This run uses the IHP SG13G2 PDK with a modified .lib file. The gates' delay, capacitance and power values were changed, so the results differ from those of the original IHP SG13G2. The other PDK files (.lef, .gds, wire RC) are unchanged.

===== src/rtl/sync_fifo_write_arbiter_pkg.sv =====
// Shared types and helpers for the FIFO write-port arbiter and its picker.
package fifo_arb_pkg;

  typedef enum logic [0:0] {
    IDLE  = 1'b0,
    BURST = 1'b1
  } arb_state_t;

  // Binary index width; a single producer still needs one bit.
  function automatic int idx_width(input int n);
    return (n <= 1) ? 1 : $clog2(n);
  endfunction

endpackage


===== src/rtl/sync_fifo_write_arbiter_if.sv =====
// Producer handshake plus FIFO write port, named from the arbiter's side.
interface sync_fifo_write_arbiter_if #(
  parameter int N_REQ      = 4,
  parameter int DATA_WIDTH = 32
);
  logic [N_REQ-1:0]            req_i;
  logic [N_REQ*DATA_WIDTH-1:0] data_i;
  logic [N_REQ-1:0]            last_i;
  logic [N_REQ-1:0]            ack_o;
  logic                        fifo_full_i;
  logic                        fifo_write_o;
  logic [DATA_WIDTH-1:0]       fifo_wr_data_o;

  // Producers and FIFO side
  modport master (
    output req_i, data_i, last_i, fifo_full_i,
    input  ack_o, fifo_write_o, fifo_wr_data_o
  );

  // Arbiter side
  modport slave (
    input  req_i, data_i, last_i, fifo_full_i,
    output ack_o, fifo_write_o, fifo_wr_data_o
  );
endinterface


===== src/rtl/sync_fifo_write_arbiter_rr_priority_picker.sv =====
// Combinational round-robin picker: first set request at or after the pointer,
// searching cyclically upward.
module rr_priority_picker
  import fifo_arb_pkg::*;
#(
  parameter int N     = 4,
  parameter int IDX_W = idx_width(N)
) (
  input  logic [N-1:0]     req_i,
  input  logic [IDX_W-1:0] ptr_i,
  output logic [N-1:0]     grant_o,
  output logic [IDX_W-1:0] idx_o,
  output logic             valid_o
);

  int cand;
  int raw;

  // Cyclic scan from the pointer; the first hit wins.
  always_comb begin
    grant_o = '0;
    idx_o   = '0;
    valid_o = 1'b0;
    cand    = 0;
    raw     = 0;
    for (int i = 0; i < N; i++) begin
      raw  = int'(ptr_i) + i;
      cand = (raw >= N) ? (raw - N) : raw;
      if (!valid_o && req_i[cand]) begin
        valid_o       = 1'b1;
        idx_o         = IDX_W'(cand);
        grant_o[cand] = 1'b1;
      end else begin
        valid_o = valid_o;
      end
    end
  end

endmodule


===== src/rtl/sync_fifo_write_arbiter.sv =====
// Round-robin burst arbiter sharing one FIFO write port between N_REQ producers.
module sync_fifo_write_arbiter
  import fifo_arb_pkg::*;
#(
  parameter int N_REQ      = 4,
  parameter int DATA_WIDTH = 32,
  parameter int MAX_BURST  = 8
) (
  input  logic                          clk_i,
  input  logic                          rst_i,
  sync_fifo_write_arbiter_if.slave      bus,
  output logic [N_REQ-1:0]              grant_o,
  output logic [idx_width(N_REQ)-1:0]   owner_o,
  output logic                          busy_o
);

  localparam int                IDX_W    = idx_width(N_REQ);
  localparam int                CNT_W    = $clog2(MAX_BURST + 1);
  localparam logic [CNT_W-1:0]  CNT_MAX  = CNT_W'(MAX_BURST);
  localparam logic [IDX_W-1:0]  IDX_LAST = IDX_W'(N_REQ - 1);

  arb_state_t        state_q, state_d;
  logic [IDX_W-1:0]  ptr_q, ptr_d;
  logic [IDX_W-1:0]  owner_q, owner_d;
  logic [CNT_W-1:0]  cnt_q, cnt_d;
  logic [N_REQ-1:0]  grant_q, grant_d;

  logic [N_REQ-1:0]      pick_grant_s;
  logic [IDX_W-1:0]      pick_idx_s;
  logic                  pick_valid_s;
  logic                  own_req_s;
  logic                  own_last_s;
  logic                  xfer_s;
  logic                  cnt_hit_s;
  logic [CNT_W-1:0]      cnt_inc_s;
  logic [DATA_WIDTH-1:0] own_data_s;
  logic [N_REQ-1:0]      ack_s;
  logic                  write_s;
  logic [DATA_WIDTH-1:0] wdata_s;

  rr_priority_picker #(
    .N     (N_REQ),
    .IDX_W (IDX_W)
  ) u_picker (
    .req_i   (bus.req_i),
    .ptr_i   (ptr_q),
    .grant_o (pick_grant_s),
    .idx_o   (pick_idx_s),
    .valid_o (pick_valid_s)
  );

  assign own_req_s  = bus.req_i[owner_q];
  assign own_last_s = bus.last_i[owner_q];
  assign own_data_s = bus.data_i[int'(owner_q)*DATA_WIDTH +: DATA_WIDTH];
  // Reset gates the write so an abandoned burst never lands a word.
  assign xfer_s     = (state_q == BURST) && own_req_s && !bus.fifo_full_i && !rst_i;
  assign cnt_inc_s  = cnt_q + CNT_W'(1);
  assign cnt_hit_s  = (cnt_inc_s == CNT_MAX);

  // State register
  always_ff @(posedge clk_i) begin
    if (rst_i) begin
      state_q <= IDLE;
      ptr_q   <= '0;
      owner_q <= '0;
      cnt_q   <= '0;
      grant_q <= '0;
    end else begin
      state_q <= state_d;
      ptr_q   <= ptr_d;
      owner_q <= owner_d;
      cnt_q   <= cnt_d;
      grant_q <= grant_d;
    end
  end

  // Next-state logic
  always_comb begin
    state_d = state_q;
    ptr_d   = ptr_q;
    owner_d = owner_q;
    cnt_d   = cnt_q;
    grant_d = grant_q;
    case (state_q)
      IDLE: begin
        if (pick_valid_s) begin
          state_d = BURST;
          owner_d = pick_idx_s;
          grant_d = pick_grant_s;
          cnt_d   = '0;
        end else begin
          state_d = IDLE;
        end
      end
      BURST: begin
        cnt_d = xfer_s ? cnt_inc_s : cnt_q;
        if (!own_req_s || (xfer_s && (own_last_s || cnt_hit_s))) begin
          state_d = IDLE;
          grant_d = '0;
          cnt_d   = '0;
          ptr_d   = (owner_q == IDX_LAST) ? '0 : owner_q + IDX_W'(1);
        end else begin
          state_d = BURST;
        end
      end
      default: begin
        state_d = IDLE;
        grant_d = '0;
        cnt_d   = '0;
      end
    endcase
  end

  // Output logic
  always_comb begin
    ack_s   = '0;
    write_s = 1'b0;
    wdata_s = '0;
    if (state_q == BURST) begin
      wdata_s = own_data_s;
      if (xfer_s) begin
        ack_s[owner_q] = 1'b1;
        write_s        = 1'b1;
      end else begin
        write_s = 1'b0;
      end
    end else begin
      wdata_s = '0;
    end
  end

  assign bus.ack_o          = ack_s;
  assign bus.fifo_write_o   = write_s;
  assign bus.fifo_wr_data_o = wdata_s;
  assign grant_o            = grant_q;
  assign owner_o            = owner_q;
  assign busy_o             = (state_q == BURST);

endmodule


===== src/flat_wrapper.sv =====
// flat-port wrapper written by rule: the top's interface ports become plain ports
module sync_fifo_write_arbiter_flat import fifo_arb_pkg::*;
#(
  parameter int N_REQ      = 4,
  parameter int DATA_WIDTH = 32,
  parameter int MAX_BURST  = 8
)
  (clk_i, rst_i, grant_o, owner_o, busy_o, bus_req_i, bus_data_i, bus_last_i, bus_fifo_full_i, bus_ack_o, bus_fifo_write_o, bus_fifo_wr_data_o);
  sync_fifo_write_arbiter_if #(.N_REQ(N_REQ), .DATA_WIDTH(DATA_WIDTH)) bus_i ();
  input  logic clk_i;
  input  logic rst_i;
  output logic [N_REQ-1:0] grant_o;
  output logic [idx_width(N_REQ)-1:0] owner_o;
  output logic busy_o;
  input wire logic [$bits(bus_i.req_i)-1:0] bus_req_i;
  input wire logic [$bits(bus_i.data_i)-1:0] bus_data_i;
  input wire logic [$bits(bus_i.last_i)-1:0] bus_last_i;
  input wire logic [$bits(bus_i.fifo_full_i)-1:0] bus_fifo_full_i;
  output wire logic [$bits(bus_i.ack_o)-1:0] bus_ack_o;
  output wire logic [$bits(bus_i.fifo_write_o)-1:0] bus_fifo_write_o;
  output wire logic [$bits(bus_i.fifo_wr_data_o)-1:0] bus_fifo_wr_data_o;
  assign bus_i.req_i = bus_req_i;
  assign bus_i.data_i = bus_data_i;
  assign bus_i.last_i = bus_last_i;
  assign bus_i.fifo_full_i = bus_fifo_full_i;
  assign bus_ack_o = bus_i.ack_o;
  assign bus_fifo_write_o = bus_i.fifo_write_o;
  assign bus_fifo_wr_data_o = bus_i.fifo_wr_data_o;
  sync_fifo_write_arbiter #(.N_REQ(N_REQ), .DATA_WIDTH(DATA_WIDTH), .MAX_BURST(MAX_BURST)) u_core (.clk_i(clk_i), .rst_i(rst_i), .bus(bus_i), .grant_o(grant_o), .owner_o(owner_o), .busy_o(busy_o));
endmodule

===== config.mk =====
export PLATFORM = ihp-sg13g2
export DESIGN_NAME = sync_fifo_write_arbiter_flat
export DESIGN_NICKNAME = d
export VERILOG_FILES = /design/src/rtl/sync_fifo_write_arbiter_pkg.sv /design/src/rtl/sync_fifo_write_arbiter_if.sv /design/src/rtl/sync_fifo_write_arbiter_rr_priority_picker.sv /design/src/rtl/sync_fifo_write_arbiter.sv /design/src/flat_wrapper.sv
export SDC_FILE = /design/constraint.sdc
export NUM_CORES = 1
export LEC_CHECK = 0
export ABC_AREA = 1
export BUFFER_PORTS_ARGS = -buffer_cell sg13g2_buf_2
export CAP_MARGIN = 25
export CORE_ASPECT_RATIO = 1.25
export CORE_MARGIN = 25
export CORE_UTILIZATION = 40
export DETAILED_ROUTE_END_ITERATION = 6
export LIB_FILES = /design/modified/sg13g2_stdcell_typ_1p20V_25C.lib
export PLACE_DENSITY = 0.83
export SETUP_SLACK_MARGIN = 0.02
export SLEW_MARGIN = 30
export SYNTH_ARGS = -nofsm -noshare
export SYNTH_HDL_FRONTEND = slang
export SYNTH_SLANG_ARGS = --single-unit

===== constraint.sdc =====
create_clock -name clk_i -period 2.08 [get_ports clk_i]
set_input_delay 0.624 -clock clk_i [delete_from_list [all_inputs] [get_ports clk_i]]
set_output_delay 0.624 -clock clk_i [all_outputs]
set_load 0.02 [all_outputs]

===== ihp-sg13g2_excerpts/config.mk =====
# Excerpt of ihp-sg13g2/config.mk
# A value set with ?= is a default, which the design's own settings replace.
export DONT_USE_CELLS += \
sg13g2_lgcp_1 \
sg13g2_sighold \
sg13g2_slgcp_1 \
sg13g2_dfrbp_2
export CORE_MARGIN ?= 17.5
export PLACE_DENSITY ?= 0.65
export MIN_ROUTING_LAYER    ?= Metal2
export MAX_ROUTING_LAYER    ?= Metal5

===== ihp-sg13g2_excerpts/tech.lef =====
# Excerpt of ihp-sg13g2/lef/sg13g2_tech.lef
LAYER Metal1
  TYPE ROUTING ;
  DIRECTION HORIZONTAL ;
  PITCH 0.42 ;
  WIDTH 0.16 ;
END Metal1
LAYER Metal2
  TYPE ROUTING ;
  DIRECTION VERTICAL ;
  PITCH 0.48 ;
  WIDTH 0.20 ;
END Metal2
LAYER Metal3
  TYPE ROUTING ;
  DIRECTION HORIZONTAL ;
  PITCH 0.42 ;
  WIDTH 0.20 ;
END Metal3
LAYER Metal4
  TYPE ROUTING ;
  DIRECTION VERTICAL ;
  PITCH 0.48 ;
  WIDTH 0.20 ;
END Metal4
LAYER Metal5
  TYPE ROUTING ;
  DIRECTION HORIZONTAL ;
  PITCH 0.42 ;
  WIDTH 0.20 ;
END Metal5
# Excerpt of ihp-sg13g2/lef/sg13g2_stdcell.lef
SITE CoreSite
  CLASS CORE ;
  SIZE 0.48 BY 3.78 ;
END CoreSite

===== ihp-sg13g2_excerpts/setRC.tcl =====
# Excerpt of ihp-sg13g2/setRC.tcl
# kohm/um and pF/um, for estimates until the routed wires are extracted.
set_layer_rc -layer Metal2 -resistance 2.53519E-03 -capacitance 1.69121E-04
set_layer_rc -layer Metal3 -resistance 1.54329E-03 -capacitance 1.82832E-04
set_layer_rc -layer Metal4 -resistance 6.31424E-04 -capacitance 1.66454E-04
set_layer_rc -layer Metal5 -resistance 6.84051E-04 -capacitance 8.57431E-05
set_wire_rc -signal -resistance 2.07259E-03 -capacitance 1.73072E-04
set_wire_rc -clock -resistance 2.48603E-03 -capacitance 1.44812E-04

===== ihp-sg13g2_excerpts/modified/cells.lib =====
/* modified .lib: these are not the original PDK's values */
/* Excerpt of the modified library that the flow read. Cells: for some kinds of gate, the type with
   the most instances after synthesis of run 1. Some cells of the worst setup path after layout of
   run 1 are included. Some of that path's arcs have their delay table, with only the index points
   near the path's slews and loads. Further tables are examples, with their first few index points
   only. Other cells, attributes and tables are omitted. */
/* /design/modified/sg13g2_stdcell_typ_1p20V_25C.lib (modified) */
library (sg13g2_stdcell_typ_1p20V_25C) {
  delay_model : table_lookup;
  capacitive_load_unit (1,pf);
  leakage_power_unit : "1pW";
  time_unit : "1ns";
  voltage_unit : "1V";
  nom_voltage : 1.2;
  power_lut_template (POWER_7x7ds1) {
    variable_1 : input_transition_time;
    variable_2 : total_output_net_capacitance;
  }
  lu_table_template (TIMING_DELAY_7x7ds1) {
    variable_1 : input_net_transition;
    variable_2 : total_output_net_capacitance;
  }
  power_lut_template (passive_POWER_7x1ds1) {
    variable_1 : input_transition_time;
  }
  cell (sg13g2_a22oi_1) {
    area : 10.8486;
    cell_leakage_power : 84.7077;
    pin (Y) {
      direction : "output";
      function : "!((A1*A2)+(B1*B2))";
      timing () {
        related_pin : "A1";
        timing_sense : negative_unate;
        timing_type : combinational;
        cell_rise (TIMING_DELAY_7x7ds1) {
          index_1 ("0.0186, 0.0966, 0.174");
          index_2 ("0.001, 0.0234");
          values ( \
            "0.0410972, 0.141018", \
            "0.0623413, 0.166331", \
            "0.0749744, 0.1874" \
          );
        }
      }
      internal_power () {
        related_pin : "B2";
        rise_power (POWER_7x7ds1) {
          index_1 ("0.0186, 0.0966");
          index_2 ("0.001, 0.0234, 0.039");
          values ( \
            "0.00222541, 0.00243555, 0.0024254", \
            "0.00199767, 0.00224109, 0.00229305" \
          );
        }
      }
    }
    pin (A1) {
      direction : "input";
      capacitance : 0.00217253;
    }
    pin (A2) {
      direction : "input";
      capacitance : 0.00216698;
    }
    pin (B1) {
      direction : "input";
      capacitance : 0.00212651;
    }
    pin (B2) {
      direction : "input";
      capacitance : 0.00211077;
    }
  }
  cell (sg13g2_and2_1) {
    area : 9.072;
    cell_leakage_power : 77.0616;
    pin (X) {
      direction : "output";
      function : "(A*B)";
      timing () {
        related_pin : "A";
        timing_sense : positive_unate;
        timing_type : combinational;
        cell_rise (TIMING_DELAY_7x7ds1) {
          index_1 ("0.0186, 0.0966, 0.174, 0.3294");
          index_2 ("0.001, 0.0234");
          values ( \
            "0.0430934, 0.0878033", \
            "0.0640167, 0.109359", \
            "0.0777472, 0.123627", \
            "0.0971529, 0.144929" \
          );
        }
      }
    }
    pin (A) {
      direction : "input";
      capacitance : 0.00188149;
    }
    pin (B) {
      direction : "input";
      capacitance : 0.00187673;
    }
  }
  cell (sg13g2_buf_1) {
    area : 7.2576;
    cell_leakage_power : 58.468;
    pin (X) {
      direction : "output";
      function : "A";
    }
    pin (A) {
      direction : "input";
      capacitance : 0.00178808;
    }
  }
  cell (sg13g2_buf_2) {
    area : 9.072;
    pin (X) {
      direction : "output";
      function : "A";
      timing () {
        related_pin : "A";
        timing_sense : positive_unate;
        timing_type : combinational;
        cell_rise (TIMING_DELAY_7x7ds1) {
          index_1 ("0.0186, 0.0966");
          index_2 ("0.001, 0.0468");
          values ( \
            "0.0426119, 0.0959135", \
            "0.0710664, 0.125189" \
          );
        }
      }
    }
    pin (A) {
      direction : "input";
      capacitance : 0.00206922;
    }
  }
  cell (sg13g2_dfrbpq_1) {
    area : 48.9888;
    cell_leakage_power : 229.732;
    pin (Q) {
      direction : "output";
      function : "IQ";
      timing () {
        related_pin : "CLK";
        timing_sense : non_unate;
        timing_type : rising_edge;
        cell_rise (TIMING_DELAY_7x7ds1) {
          index_1 ("0.0186, 0.0966, 0.174");
          index_2 ("0.001, 0.0234");
          values ( \
            "0.154749, 0.21934", \
            "0.191944, 0.257105", \
            "0.217356, 0.282398" \
          );
        }
      }
    }
    pin (CLK) {
      direction : "input";
      capacitance : 0.00221574;
      internal_power () {
        rise_power (passive_POWER_7x1ds1) {
          index_1 ("0.0186, 0.0966, 0.174");
          values ( \
            "0.0079537, 0.00767556, 0.00769457" \
          );
        }
      }
    }
    pin (D) {
      direction : "input";
      capacitance : 0.0011357;
    }
    pin (RESET_B) {
      direction : "input";
      capacitance : 0.00406933;
    }
    ff (IQ,IQN) {
      clear : "RESET_B'";
      clocked_on : "CLK";
      next_state : "D";
    }
  }
  cell (sg13g2_inv_1) {
    area : 5.4432;
    cell_leakage_power : 29.6115;
    pin (Y) {
      direction : "output";
      function : "!(A)";
      timing () {
        related_pin : "A";
        timing_sense : negative_unate;
        timing_type : combinational;
        cell_fall (TIMING_DELAY_7x7ds1) {
          index_1 ("0.0186, 0.0966");
          index_2 ("0.001, 0.0234, 0.039");
          values ( \
            "0.0198838, 0.0721482, 0.106608", \
            "0.0396842, 0.11785, 0.155482" \
          );
        }
      }
    }
    pin (A) {
      direction : "input";
      capacitance : 0.00200722;
    }
  }
  cell (sg13g2_nand2_1) {
    area : 7.2576;
    cell_leakage_power : 59.3093;
    pin (Y) {
      direction : "output";
      function : "!(A*B)";
      timing () {
        related_pin : "B";
        timing_sense : negative_unate;
        timing_type : combinational;
        cell_fall (TIMING_DELAY_7x7ds1) {
          index_1 ("0.0186, 0.0966");
          index_2 ("0.001, 0.0234");
          values ( \
            "0.0283993, 0.103822", \
            "0.0483525, 0.133699" \
          );
        }
      }
      internal_power () {
        related_pin : "B";
        rise_power (POWER_7x7ds1) {
          index_1 ("0.0186, 0.0966");
          index_2 ("0.001, 0.0234");
          values ( \
            "0.00170715, 0.00183627", \
            "0.00157364, 0.00171714" \
          );
        }
      }
    }
    pin (A) {
      direction : "input";
      capacitance : 0.00225103;
    }
    pin (B) {
      direction : "input";
      capacitance : 0.00232293;
    }
  }
  cell (sg13g2_nand2_2) {
    area : 10.8864;
    pin (Y) {
      direction : "output";
      function : "!(A*B)";
      timing () {
        related_pin : "B";
        timing_sense : negative_unate;
        timing_type : combinational;
        cell_rise (TIMING_DELAY_7x7ds1) {
          index_1 ("0.0186, 0.0966");
          index_2 ("0.001, 0.0468, 0.078");
          values ( \
            "0.0199363, 0.073163, 0.108365", \
            "0.0395059, 0.108138, 0.144415" \
          );
        }
      }
    }
    pin (A) {
      direction : "input";
      capacitance : 0.00436146;
    }
    pin (B) {
      direction : "input";
      capacitance : 0.00445624;
    }
  }
  cell (sg13g2_nor2_1) {
    area : 7.2576;
    cell_leakage_power : 43.1202;
    pin (Y) {
      direction : "output";
      function : "!(A+B)";
      timing () {
        related_pin : "B";
        timing_sense : negative_unate;
        timing_type : combinational;
        cell_rise (TIMING_DELAY_7x7ds1) {
          index_1 ("0.0186, 0.0966");
          index_2 ("0.001, 0.0234, 0.039");
          values ( \
            "0.0318993, 0.151096, 0.232179", \
            "0.0524865, 0.182869, 0.264043" \
          );
        }
      }
    }
    pin (A) {
      direction : "input";
      capacitance : 0.00243254;
    }
    pin (B) {
      direction : "input";
      capacitance : 0.00233525;
    }
  }
  cell (sg13g2_o21ai_1) {
    area : 9.072;
    cell_leakage_power : 77.2504;
    pin (Y) {
      direction : "output";
      function : "!((A1+A2)*B1)";
      timing () {
        related_pin : "A1";
        timing_sense : negative_unate;
        timing_type : combinational;
        cell_rise (TIMING_DELAY_7x7ds1) {
          index_1 ("0.0186, 0.0966");
          index_2 ("0.001, 0.0234");
          values ( \
            "0.0494627, 0.165484", \
            "0.0705577, 0.189464" \
          );
        }
      }
    }
    pin (A1) {
      direction : "input";
      capacitance : 0.00350641;
    }
    pin (A2) {
      direction : "input";
      capacitance : 0.00347422;
    }
    pin (B1) {
      direction : "input";
      capacitance : 0.00333802;
    }
  }
  cell (sg13g2_or2_1) {
    area : 9.072;
    cell_leakage_power : 95.3628;
    pin (X) {
      direction : "output";
      function : "(A+B)";
      timing () {
        related_pin : "A";
        timing_sense : positive_unate;
        timing_type : combinational;
        cell_rise (TIMING_DELAY_7x7ds1) {
          index_1 ("0.0186, 0.0966, 0.174");
          index_2 ("0.001, 0.0234");
          values ( \
            "0.047348, 0.102766", \
            "0.0785655, 0.134424", \
            "0.0986975, 0.155286" \
          );
        }
      }
    }
    pin (A) {
      direction : "input";
      capacitance : 0.00214781;
    }
    pin (B) {
      direction : "input";
      capacitance : 0.00199849;
    }
  }
  cell (sg13g2_tiehi) {
    area : 7.2576;
    cell_leakage_power : 24.9684;
    pin (L_HI) {
      direction : "output";
      function : "1";
    }
  }
  cell (sg13g2_xnor2_1) {
    area : 14.5152;
    cell_leakage_power : 148.023;
    pin (Y) {
      direction : "output";
      function : "!(A^B)";
      timing () {
        related_pin : "A";
        timing_sense : non_unate;
        timing_type : combinational;
        cell_rise (TIMING_DELAY_7x7ds1) {
          index_1 ("0.0186, 0.0966, 0.174");
          index_2 ("0.001, 0.0234");
          values ( \
            "0.0527642, 0.180823", \
            "0.0794797, 0.212026", \
            "0.0960758, 0.238976" \
          );
        }
      }
    }
    pin (A) {
      direction : "input";
      capacitance : 0.00393525;
    }
    pin (B) {
      direction : "input";
      capacitance : 0.00356182;
    }
  }
}

Results with the modified .lib:
### Word level (Yosys, flattened, before mapping)

Index checks and enable logic that the tools add are counted.
W data, S select, Z words.

| operators by class | value |
|---|---|
| add/subtract/negate cells | 9 |
| $lt $le $gt $ge | 14 |
| equal/unequal tests | 5 |
| shift-type cells | 1 |
| muxes and demuxes | 58 |
| bitwise gates (word level) | 4 |
| reduce and logical (&&, ||, !) cells | 24 |

Operator list:

| kind | number |
|---|---|
| $mux W32 | 5 |
| $ge A32 B1 Y1 const B | 4 |
| $lt A32 B4 Y1 const B | 4 |
| $shiftx A128 B8 Y32 | 1 |
| $mux W4 | 11 |
| $mux W1 | 23 |
| $pmux W4 S2 | 2 |
| $bmux W1 S2 | 6 |
| $logic_and A1 B1 Y1 | 12 |
| $or A4 B4 Y4 | 3 |
| $sub A3 B3 Y4 const B | 3 |
| $demux W1 S2 | 5 |
| $mux W2 | 5 |
| $ge A3 B3 Y1 const B | 3 |
| $reduce_and A2 Y1 | 4 |
| $add A2 B2 Y3 const B | 2 |
| $logic_not A1 Y1 | 6 |
| $add A4 B1 Y4 const B | 1 |
| $eq A4 B4 Y1 const B | 1 |
| $sub A2 B3 Y4 const B | 1 |
| $add A2 B1 Y3 const B | 1 |
| $ge A2 B3 Y1 const B | 1 |
| $lt A2 B3 Y1 const B | 1 |
| $ne A3 B3 Y1 const B | 1 |
| other kinds (8) | 9 |

| storage, ports and cells | value |
|---|---|
| bits in registers | 13 |
| bits of input ports | 139 |
| word-level logic and storage cells | 120 |

### Logic depth before layout (Yosys ltp)

Gate-level depths: netlist of run 1.

| depth | value |
|---|---|
| depth in word-level cells | 17 |
| mapped depth | 11 |
| depth with buffers taken out | 11 |

### By module

A second synthesis of run 1 with hierarchy kept.

| unflattened totals | value |
|---|---|
| cell total of the unflattened synthesis | 298 |
| area, all modules | 3,203.6 µm² |

By module, submodules not included:

| module | instances | cells an instance | area an instance (µm²) |
|---|---|---|---|
| sync_fifo_write_arbiter | 1 | 213 | 2,483.3 |
| rr_priority_picker | 1 | 85 | 720.3 |

### Worst setup path after synthesis of run 1

OpenSTA, ideal clock, no wires.

| timing | value |
|---|---|
| kind | input-to-output |
| from | in rst_i |
| to | out bus_ack_o[0] |
| arrival | 1,133 ps |
| required time | 1,456 ps |
| slack | 323 ps |
| stages | 5 |
| buffers on the path | 1 |
| path through | buf_2 > nor3_2 > inv_1 > nor2_1 > and2_1 |

| on the way | value |
|---|---|
| cells in the longest elaborated chain, start to end | 4 |

RTL lines:

| what | line | RTL |
|---|---|---|
| from (decl) | flat_wrapper.sv:11 | `input logic rst_i;` |
| $logic_not A1 Y1 | sync_fifo_write_arbiter.sv:56 | `assign xfer_s = (state_q == BURST) && own_req_s && !bus.fifo_full_i && !rst_i;` |
| $logic_and A1 B1 Y1 | sync_fifo_write_arbiter.sv:56 |  |
| $mux W4 | sync_fifo_write_arbiter.sv:121 | `if (xfer_s) begin` |
| $mux W4 | sync_fifo_write_arbiter.sv:119 | `if (state_q == BURST) begin` |
| to (decl) | flat_wrapper.sv:19 | `output wire logic [$bits(bus_i.ack_o)-1:0] bus_ack_o;` |

Every way passes these cells.

### Worst setup path in the final report of run 1

| timing | value |
|---|---|
| from | in bus_req_i[2] |
| to | out bus_ack_o[0] |

| on the way | value |
|---|---|
| cells in the longest elaborated chain, start to end | 7 |

RTL lines:

| what | line | RTL |
|---|---|---|
| from (decl) | flat_wrapper.sv:15 | `input wire logic [$bits(bus_i.req_i)-1:0] bus_req_i;` |
| $bmux W1 S2 | sync_fifo_write_arbiter.sv:52 | `assign own_req_s = bus.req_i[owner_q];` |
| $mux W1 (not written as such) | sync_fifo_write_arbiter.sv:52 |  |
| $logic_and A1 B1 Y1 (3 in series) | sync_fifo_write_arbiter.sv:56 |  |
| $mux W4 | sync_fifo_write_arbiter.sv:121 |  |
| $mux W4 | sync_fifo_write_arbiter.sv:119 |  |

Every way passes these cells. The select of a mux whose other input is x is not followed.

### Use of the excerpt's cells after synthesis of run 1

Instances and area:

| cell | number | area of all instances (µm²) |
|---|---|---|
| a22oi_1 | 65 | 705.2 |
| nand2_1 | 47 | 341.1 |
| buf_1 | 15 | 108.9 |
| dfrbpq_1 | 13 | 636.9 |
| inv_1 | 11 | 59.9 |
| and2_1 | 8 | 72.6 |
| nor2_1 | 7 | 50.8 |
| nand2_2 | 5 | 54.4 |
| o21ai_1 | 5 | 45.4 |
| xnor2_1 | 2 | 29.0 |
| buf_2 | 2 | 18.1 |
| or2_1 | 1 | 9.1 |
| tiehi | 1 | 7.3 |
| other types (13) | 89 | 883.6 |
| all cells | 271 | 3,022.1 |

### Cell delays on the worst setup path of the routed design of run 1

Loads are pin plus wire capacitance. Wire resistance can move a delay away from a plain table lookup.

| start of the path | value |
|---|---|
| kind | input-to-output |
| input arrival | 0.6240 ns |

Arc by arc:

| cell | pins | edges | wire delay to the input (ns) | input transition (ns) | output load (pF) | cell delay (ns) | output arrival (ns) |
|---|---|---|---|---|---|---|---|
| buf_2 | A -> X | rise -> rise | 0.0000 | 0.0001 | 0.0137 | 0.0505 | 0.6746 |
| nand2_1 | B -> Y | rise -> fall | 0.0001 | 0.0286 | 0.0029 | 0.0376 | 0.7122 |
| and2_1 | B -> X | fall -> fall | 0.0000 | 0.0387 | 0.0049 | 0.0524 | 0.7646 |
| nand2_2 | B -> Y | fall -> rise | 0.0000 | 0.0171 | 0.0182 | 0.0393 | 0.8040 |
| inv_1 | A -> Y | rise -> fall | 0.0005 | 0.0421 | 0.0043 | 0.0347 | 0.8391 |
| nor2_1 | B -> Y | fall -> rise | 0.0000 | 0.0234 | 0.0177 | 0.1225 | 0.9616 |
| and2_1 | A -> X | rise -> rise | 0.0002 | 0.1437 | 0.0035 | 0.0775 | 1.0393 |
| buf_2 | A -> X | rise -> rise | 0.0000 | 0.0209 | 0.0247 | 0.0708 | 1.1102 |

| end of the path | value |
|---|---|
| arrival | 1.1106 ns |
| required time | 1.4560 ns |
| slack | 0.3454 ns |

Results with the modified .lib:
==> results.cfg, run 1 <==
[placed_design]
port_buffers = 182
pre_cts_ws_ns = 0.3505
place_congestion = 0.6639
hpwl_microns = 12060
dp_cells = 474

[grt]
antenna_found_initial = 0
grt_max_degree = 9
grt_overflow = 0
gr-usage-all-layers = 0.09162
grt_pass1_vias = 2539
grt_pass1_wl_microns = 18870

[routing]
vias_per_cell = 5.738
vias = 2743
routed-wl-metal4_microns = 574
postRouteAntennaNets = 0
dr.pass1.iters = 5
drc_errors = 0
drt_iter0_drc = 230
wire_per_inst_microns = 28.40
metal2Wirelength_microns = 6879
dr.max_layer_used = Metal5
wl_microns = 13580
wl_metal3_microns = 6111

[power]
powerDensity_nw_per_um2 = 373.6
p_leak_nw = 88.00
p_seq_frac = 0.204
power.total_mw = 1.811
sw_frac_of_total = 0.5440
clkPwrFrac = 0.050
p_int_mw = 0.8255
switchingPower_mw = 0.9849
ir_worst_vdd_uv = 4523
pwr-share-comb = 0.746

[layout]
fill_cells = 406
antenna_cells = 0
drive_gt1_frac = 0.4331
syn_to_final_growth_pct = 60.23
finalNonFillerCells = 478
nets = 618
final_core_util = 0.6636

[sta]
fin_tns_setup_ns = 0
setup_viol = 0
setup_ws_ns = 0.3454
rsz0062_at_grt = false
fmax_ghz = 0.5765
hold_violations = 0
fin_skew_ns = 0.003344
slew_viol_final = 0
slew_headroom = 0.9095
drv_fanout = 0
min_period_ns = 1.735
timing.final.crit_share = 0.8339
tightest_slew_ns = 0.2270

[clock_tree]
clk_latency_ns = 0.12
cts_buffers = 3
cts_hold_buf = 0
root_buffer = buf_4
ctsLongestPathBuffers = 2
cts_tree = built
htree_levels = 1
cts_sinks = 13
cts_setup_buffers = 0
cts.clk_slew.worst_paths_ns = 0.03
cts_resized = 0

[setup_path]
required_ns = 1.46
worst-path-max-fanout = 5
path_class = primary input to output port
critical_path.startpoint_type = primary input
r2r_cells = 10
cp_slowest_cell = nor2_1
ff2ff_setup_slack_ns = 0.94
cp_slowest_stage_delay_ns = 0.12
path_cells = buf_2 > nand2_1 > and2_1 > nand2_2 > inv_1 > nor2_1 > and2_1 > buf_2
endpoint_kind = output port
arrival_ns = 1.11

[logic_synthesis]
syn_area_per_cell_sq_um = 11.16
yosys.area.top_type = a22oi_1
yosysWarnings = 1
ys_seq_elements = 13
yosysMostFrequentCell = a22oi_1
yosys-top-cells-area = a22oi_1 23%, dfrbpq_1 21%, a21oi_1 15%
ys_seq_area_frac = 0.2107
ys.flop_type = dfrbpq_1
syn_area_sq_um = 3025
synthCells = 271
synth_top_area_frac = 0.2333
yosys-top-cells-count = 65 x a22oi_1, 49 x a21oi_1, 47 x nand2_1
synthDistinctLibCells = 26

[floorplanning]
num_rows = 25
io_pins = 183
taps = 0
die_y_microns = 147.2
die_area_sq_um = 18810
die_x_microns = 127.8
core-area_sq_um = 7303
start_util = 0.4142

[flow_run]
max-cap-violations = 0

[min_path]
hold_depth = 2
holdCritPathClass = register to register

[outcome]
status = finished clean
==> placed cells by master, fill, tap and decap left out <==
cell        n
buf_4       3
buf_2     183
inv_4       2
o21ai_1     5
a21oi_2     4
nand2_2     5
nor2_1      7
inv_2       3
buf_1      29
inv_1      11
and2_1      8
a22oi_1    65
a221oi_1    1
nor2b_1     3
a21oi_1    49
nand2_1    47
nor3_1      2
or2_1       1
dfrbpq_1   13
nand4_1     1
tiehi      13
nand3_1    14
nor3_2      2
xnor2_1     2
nor2_2      5
==> metrics by stage <==
stage	area [sq um]	hold slack (ns)
finish	4846	0.2757
CTS	4846	0.2780
global placement	4794	0.2626
global route	4846	0.2900
floorplan	3112	0.2523
detailed placement	4794	0.2683
==> state kept, by name (all words and copies together), names as in the netlist <==
name,flops
u_core.cnt_q,4
u_core.grant_o,4
u_core.owner_o,2
u_core.ptr_q,2
u_core.busy_o,1
==> metal layers <==
metal | vias up | global-route usage
Metal5 | - | 0
Metal4 | 3 | 0
Metal3 | 95 | 0.1413
Metal2 | 1237 | 0.2350
Metal1 | 1408 | -
==> critical path, delay by kind of cell <==
| family | cells | cell delay (ns) |
|---|---|---|
| AND/OR/NAND/NOR | 5 | 0.33 |
| buffers and inverters | 3 | 0.15 |
==> cells by family (layout without fill, tap and decap cells) <==
family	count (synthesis)	after routing	synth area share
simple gates	95	95	0.2642
xor+xnor	2	2	0.009606
compound gates	124	124	0.4194
flops	13	13	0.2107
other cells	1	13	0.002401
buf+inv	36	231	0.09366
==> power groups by stage <==
| stage | registers, mW | logic (mW) | clock network (mW) |
|---|---|---|---|
| after CTS | 0.369 | 1.35 | 0.0931 |
| after floorplan | 0.390 | 0.825 | 0 |
| final | 0.369 | 1.35 | 0.0909 |
| after global placement | 0.369 | 1.32 | 0 |
| after global routing | 0.377 | 1.51 | 0.101 |
| after detailed placement | 0.372 | 1.34 | 0 |
==> final timing paths <==
path,startpoint,to
hold / removal,u_core.cnt_q[1],u_core.cnt_q[1]
setup / recovery,bus_req_i[2],bus_ack_o[0]
hold reg to reg,u_core.cnt_q[1],u_core.cnt_q[1]
setup reg to reg,u_core.owner_o[1],u_core.ptr_q[1]
==> cell type report <==
| type | count | area (sq um) | area share |
|---|---|---|---|
| multi-input cells | 221 | 2097 | 0.4328 |
| repair buffers | 211 | 1862 | 0.3841 |
| flip-flops and latches | 13 | 636.9 | 0.1314 |
| inverters | 16 | 103.4 | 0.02134 |
| tie cells | 13 | 94.35 | 0.01947 |
| clock buffers | 4 | 52.62 | 0.01086 |
(Power assumes the default switching activity.)
==> run 2, diff against run 1 <==
--- a/config.mk
+++ b/config.mk
@@ -5,15 +5,15 @@
 export SDC_FILE = /design/constraint.sdc
 export NUM_CORES = 1
 export LEC_CHECK = 0
-export ABC_AREA = 1
+export ABC_AREA = 0
 export BUFFER_PORTS_ARGS = -buffer_cell sg13g2_buf_2
 export CAP_MARGIN = 25
 export CORE_ASPECT_RATIO = 1.25
 export CORE_MARGIN = 25
-export CORE_UTILIZATION = 40
+export CORE_UTILIZATION = 38
 export DETAILED_ROUTE_END_ITERATION = 6
 export LIB_FILES = /design/modified/sg13g2_stdcell_typ_1p20V_25C.lib
-export PLACE_DENSITY = 0.83
+export PLACE_DENSITY = 0.79
 export SETUP_SLACK_MARGIN = 0.02
 export SLEW_MARGIN = 30
 export SYNTH_ARGS = -nofsm -noshare
==> constraint.sdc (replaced) <==
create_clock -name clk_i -period 1.59 [get_ports clk_i]
set_input_delay 0.477 -clock clk_i [delete_from_list [all_inputs] [get_ports clk_i]]
set_output_delay 0.477 -clock clk_i [all_outputs]
set_load 0.02 [all_outputs]
Results with the modified .lib:
==> run 2 against run 1 <==
Compared with the run above:
- register-to-register slack got worse by 0.44 ns
- non-clock buffer count is 6 lower
- global-route usage shrank 1.0 points
- count of clock-buffer cells in the layout is the same
- first-iteration DRC count decreased by 27%
- critical path type unchanged
- largest power group unchanged
- highest routed layer is now Metal4
==> results.cfg, run 2 <==
[routing]
postRouteAntennaNets = 0
wl_microns = 13130
vias_per_cell = 5.629
metal2Wirelength_microns = 7099
drt_iter0_drc = 169
dr.pass1.iters = 4
vias = 2229
drc_errors = 0
wire_per_inst_microns = 33.15
routed-wl-metal4_microns = 154
wl_metal3_microns = 5873

[layout]
drive_gt1_frac = 0.4848
nets = 536
final_common_cell = buf_2
syn_to_final_growth_pct = 52.58
fill_cells = 465
final_area_sq_um = 5091
antenna_cells = 0
layout_common_cells = 188 x buf_2, 35 x and2_1, 34 x mux4_1

[placed_design]
port_buffers = 182
hpwl_microns = 12000
post_dp_cell_area_sq_um = 5039
place_congestion = 0.6582

[clock_tree]
cts_hold_buf = 0
root_buffer = buf_4
ctsLongestPathBuffers = 2
cts_resized = 0
cts.clk_slew.worst_paths_ns = 0.03
cts_setup_buffers = 0
cts_sinks = 13
clk_latency_ns = 0.13
cts_tree = built
htree_levels = 1
cts_buffers = 3

[sta]
rsz0062_at_grt = false
setup_viol = 0
fin_skew_ns = 0.001608
fin_tns_setup_ns = 0
slew_viol_final = 0
tightest_slew_ns = 0.1999
min_period_ns = 1.508
slew_headroom = 0.9203
timing.final.crit_share = 0.9487
drv_fanout = 0
fmax_ghz = 0.6629
hold_violations = 0

[min_path]
holdCritPathClass = register to register

[floorplanning]
die_x_microns = 133.8
start_util = 0.3937
num_rows = 27
taps = 0
die_y_microns = 154.8
die_area_sq_um = 20710
io_pins = 183
core-area_sq_um = 8475

[setup_path]
path_class = primary input to output port
arrival_ns = 1.03
required_ns = 1.11
worst-path-max-fanout = 8
critical_path.startpoint_type = primary input
endpoint_kind = output port

[grt]
grt_overflow = 0
grt_util_metal4 = 0.001335
gr-usage-all-layers = 0.08113
grt_pass1_wl_microns = 18240
antenna_found_initial = 0
grt_use_metal2 = 0.2056
gr-max-usage-layer = Metal2
metal3_usage = 0.1264
grt_max_degree = 9
grt_pass1_vias = 2327

[flow_run]
max-cap-violations = 0

[power]
powerDensity_nw_per_um2 = 219.0
p_leak_nw = 113.2
ir_worst_vdd_uv = 1902
power.total_mw = 1.115

[logic_synthesis]
yosysMostFrequentCell = and2_1
syn_area_sq_um = 3337
yosys-top-cells-area = mux4_1 39%, dfrbpq_1 19%, and2_1 9.5%
ys_seq_elements = 13
synth_top_area_frac = 0.3883
ys.flop_type = dfrbpq_1
synthCells = 194
ys_seq_area_frac = 0.1909
yosysWarnings = 1
yosys-top-cells-count = 35 x and2_1, 34 x mux4_1, 15 x a21oi_1
yosys.area.top_type = mux4_1
synthDistinctLibCells = 28
syn_area_per_cell_sq_um = 17.20

[outcome]
status = finished clean
[run 2: routing by layer]
| layer | vias up | part of all wire |
|---|---|---|
| Metal1 | 1178 | - |
| Metal2 | 1023 | 0.54 |
| Metal3 | 28 | 0.45 |
| Metal4 | 0 | 0.012 |
| Metal5 | - | 0 |
[run 2: cells by family after synthesis]
| logic type | count (synthesis) | share of synthesized area |
|---|---|---|
| buffers and inverters | 27 | 0.07667 |
| and+or+nand+nor | 77 | 0.2083 |
| muxes | 35 | 0.3937 |
| other | 1 | 0.002175 |
| AOI/OAI and AO/OA | 39 | 0.1196 |
| xor gates and xnor gates | 2 | 0.008701 |
| DFF | 13 | 0.1909 |
[run 2: final timing paths]
check                    start                end  slack [ns]  cells after the start
max               bus_req_i[3]       bus_ack_o[0]        0.08                      6
min          u_core.grant_o[2]  u_core.grant_o[2]        0.27                      2
max reg2reg  u_core.owner_o[0]    u_core.cnt_q[2]        0.50                      6
min reg2reg  u_core.grant_o[2]  u_core.grant_o[2]        0.27                      2
[run 2: worst max-delay path, stage by stage]
cell	delay (ns)
buf_2	0.07
mux4_1	0.20
and2_1	0.09
inv_1	0.04
nor3_1	0.07
buf_2	0.09
[run 2: cell type report]
type	count	area [sq um]	share of cell area
flip-flops and latches	13	636.9	0.1251
multi-input cells	153	2437	0.4786
repair buffers	205	1827	0.3589
inverters	8	43.55	0.008553
tie cells	13	94.35	0.01853
clock buffers	4	52.62	0.01033
[run 2: where the power goes]
| part | total, mW | switching, mW | internal [mW] |
|---|---|---|---|
| sequential | 0.358 | 0.0178 | 0.340 |
| clock | 0.121 | 0.0605 | 0.0603 |
| combinational | 0.636 | 0.274 | 0.362 |
| total | 1.11 | 0.352 | 0.762 |
[run 2: through the flow]
step           hold slack [ns]    util  worst slack, ns  cells
3_5_place_dp            0.2561  0.5945          0.07914    392
6_report                0.2713  0.6007          0.08155    396
3_3_place_gp            0.2569  0.5945          0.09809    392
4_1_cts                 0.2707  0.6007          0.08003    396
5_1_grt                 0.2887  0.6007          0.04873    396
2_1_floorplan           0.2390       -          0.08537    206
==> run 3, diff against run 2 <==
--- a/config.mk
+++ b/config.mk
@@ -8,12 +8,13 @@
 export ABC_AREA = 0
 export BUFFER_PORTS_ARGS = -buffer_cell sg13g2_buf_2
 export CAP_MARGIN = 25
-export CORE_ASPECT_RATIO = 1.25
+export CORE_ASPECT_RATIO = 1.75
 export CORE_MARGIN = 25
 export CORE_UTILIZATION = 38
 export DETAILED_ROUTE_END_ITERATION = 6
 export LIB_FILES = /design/modified/sg13g2_stdcell_typ_1p20V_25C.lib
 export PLACE_DENSITY = 0.79
+export REMOVE_ABC_BUFFERS = 1
 export SETUP_SLACK_MARGIN = 0.02
 export SLEW_MARGIN = 30
 export SYNTH_ARGS = -nofsm -noshare
Results with the modified .lib:
==> run 3 against run 2 <==
Compared with the run above:
- non-clock buffer count rose by 3
- via count rose by 8.2%
- register-to-register slack got worse by 0.08 ns
- critical path type is now register to output port
==> results.cfg, run 3 (synthesis gave the netlist of run 2 again) <==
[sta]
slew_headroom = 0.9079
setup_viol = 0
hold_violations = 0
slew_viol_final = 0
rsz0062_at_grt = false
timing.final.crit_share = 0.9497
fin_skew_ns = 0.004421
fmax_ghz = 0.6622
tightest_slew_ns = 0.2309
drv_fanout = 0
min_period_ns = 1.510
hold_slack_ns = 0.2656

[setup_path]
required_ns = 1.11
cp_slowest_cell = dfrbpq_1
endpoint_kind = output port
ff2ff_setup_slack_ns = 0.42
cp_slowest_stage_delay_ns = 0.32
timing.rr.end = u_core.cnt_q[2]
r2r_cells = 7
worst-path-max-fanout = 8
critPathMostFrequentCell = buf_2
path_cells = buf_2 > buf_1 > mux4_1 > and2_1 > buf_2
arrival_ns = 1.03
timing.rr.start = u_core.owner_o[0]
critical_path.startpoint_type = register
path_class = register to output port

[power]
powerDensity_nw_per_um2 = 220.9
sw_frac_of_total = 0.3235
p_leak_nw = 110.7
ir_worst_vdd_uv = 3554
switchingPower_mw = 0.3656
p_seq_frac = 0.317
p_int_mw = 0.7643
pwr-share-comb = 0.576
clkPwrFrac = 0.106

[placed_design]
place_congestion = 0.5919
hpwl_microns = 13700
post_dp_cell_area_sq_um = 5064
port_buffers = 182

[grt]
grt_pass1_wl_microns = 20710
antenna_found_initial = 0
grt_pass1_vias = 2375
gr-usage-all-layers = 0.09568
grt_overflow = 0
grt_max_degree = 9

[layout]
syn_to_final_growth_pct = 53.34
final_common_cell = buf_2
final_core_util = 0.6036
antenna_cells = 0
final_area_sq_um = 5117
fill_cells = 484
nets = 539
drive_gt1_frac = 0.4862
layout_common_cells = 190 x buf_2, 35 x and2_1, 34 x mux4_1

[floorplanning]
die_area_sq_um = 21020
taps = 0
die_x_microns = 120.8
die_y_microns = 174.0
io_pins = 183
core-area_sq_um = 8477
num_rows = 32
start_util = 0.3936

[routing]
vias_per_cell = 6.045
postRouteAntennaNets = 0
wl_microns = 15090
drc_errors = 0
vias = 2412
dr.pass1.iters = 4
drt_iter0_drc = 148
wire_per_inst_microns = 37.81

[min_path]
min_to = u_core.cnt_q[3]
min-delay-start = u_core.cnt_q[3]
hold_depth = 2
holdCritPathClass = register to register

[clock_tree]
ctsLongestPathBuffers = 2
cts_buffers = 3
clk_latency_ns = 0.13
cts_sinks = 13
root_buffer = buf_4
cts_resized = 0
htree_levels = 1
cts_tree = built
cts_hold_buf = 0
cts_setup_buffers = 0
cts.clk_slew.worst_paths_ns = 0.03

[flow_run]
max-cap-violations = 0

[outcome]
status = finished clean
==> run 3: layout make-up <==
type	instances	area [sq um]	area share
multi-input combinational	153	2437	0.4762
timing repair buffer	208	1853	0.3621
sequential	13	636.9	0.1245
tie	13	94.35	0.01844
clock buffer	4	52.62	0.01028
inverter	8	43.55	0.008511
==> run 3: worst max-delay path: cells and delay by family, from the launching register on <==
family / cells / cell delay (ns)
mux: 1 / 0.16
simple gates: 1 / 0.05
buf+inv: 3 / 0.38
flops: 1 / 0.32
==> run 3: layer usage <==
layer   wire length (microns)  up-vias  part of all wire  GRT usage
Metal5                      0        -                 0          0
Metal3                   5230       95              0.35     0.1161
Metal1                      -     1176                 -          -
Metal2                   8938     1139              0.59     0.2692
Metal4                    915        2             0.061    0.01443
==> run 3: worst max-delay path by stage <==
stage	startpoint	endpoint	slack [ns]
CTS	u_core.owner_o[1]	bus_fifo_wr_data_o[21]	0.09
global placement	bus_req_i[3]	bus_ack_o[0]	0.11
floorplan	u_core.owner_o[0]	bus_ack_o[0]	-0.52
detailed placement	bus_req_i[3]	bus_ack_o[0]	0.10
global route	u_core.owner_o[1]	bus_fifo_wr_data_o[21]	0.03
finish	u_core.owner_o[1]	bus_fifo_wr_data_o[21]	0.08
==> run 3: metrics by stage <==
stage | worst slack (ns) | setup TNS [ns] | total power [mW] | cells
after global placement | 0.1127 | 0 | 0.9953 | 395
final | 0.07999 | 0 | 1.130 | 399
after floorplan | -0.5152 | -15.18 | 0.8002 | 187
after global routing | 0.02763 | 0 | 1.201 | 399
after CTS | 0.09061 | 0 | 1.139 | 399
after detailed placement | 0.1047 | 0 | 1.010 | 395
==> run 3: power by group through the flow <==
stage          Sequential, mW  Combinational, mW  Clock, mW
3_5_place_dp            0.361              0.649          0
6_report                0.358              0.651      0.120
5_1_grt                 0.361              0.700      0.140
3_3_place_gp            0.361              0.634          0
4_1_cts                 0.358              0.651      0.130
2_1_floorplan           0.413              0.388          0
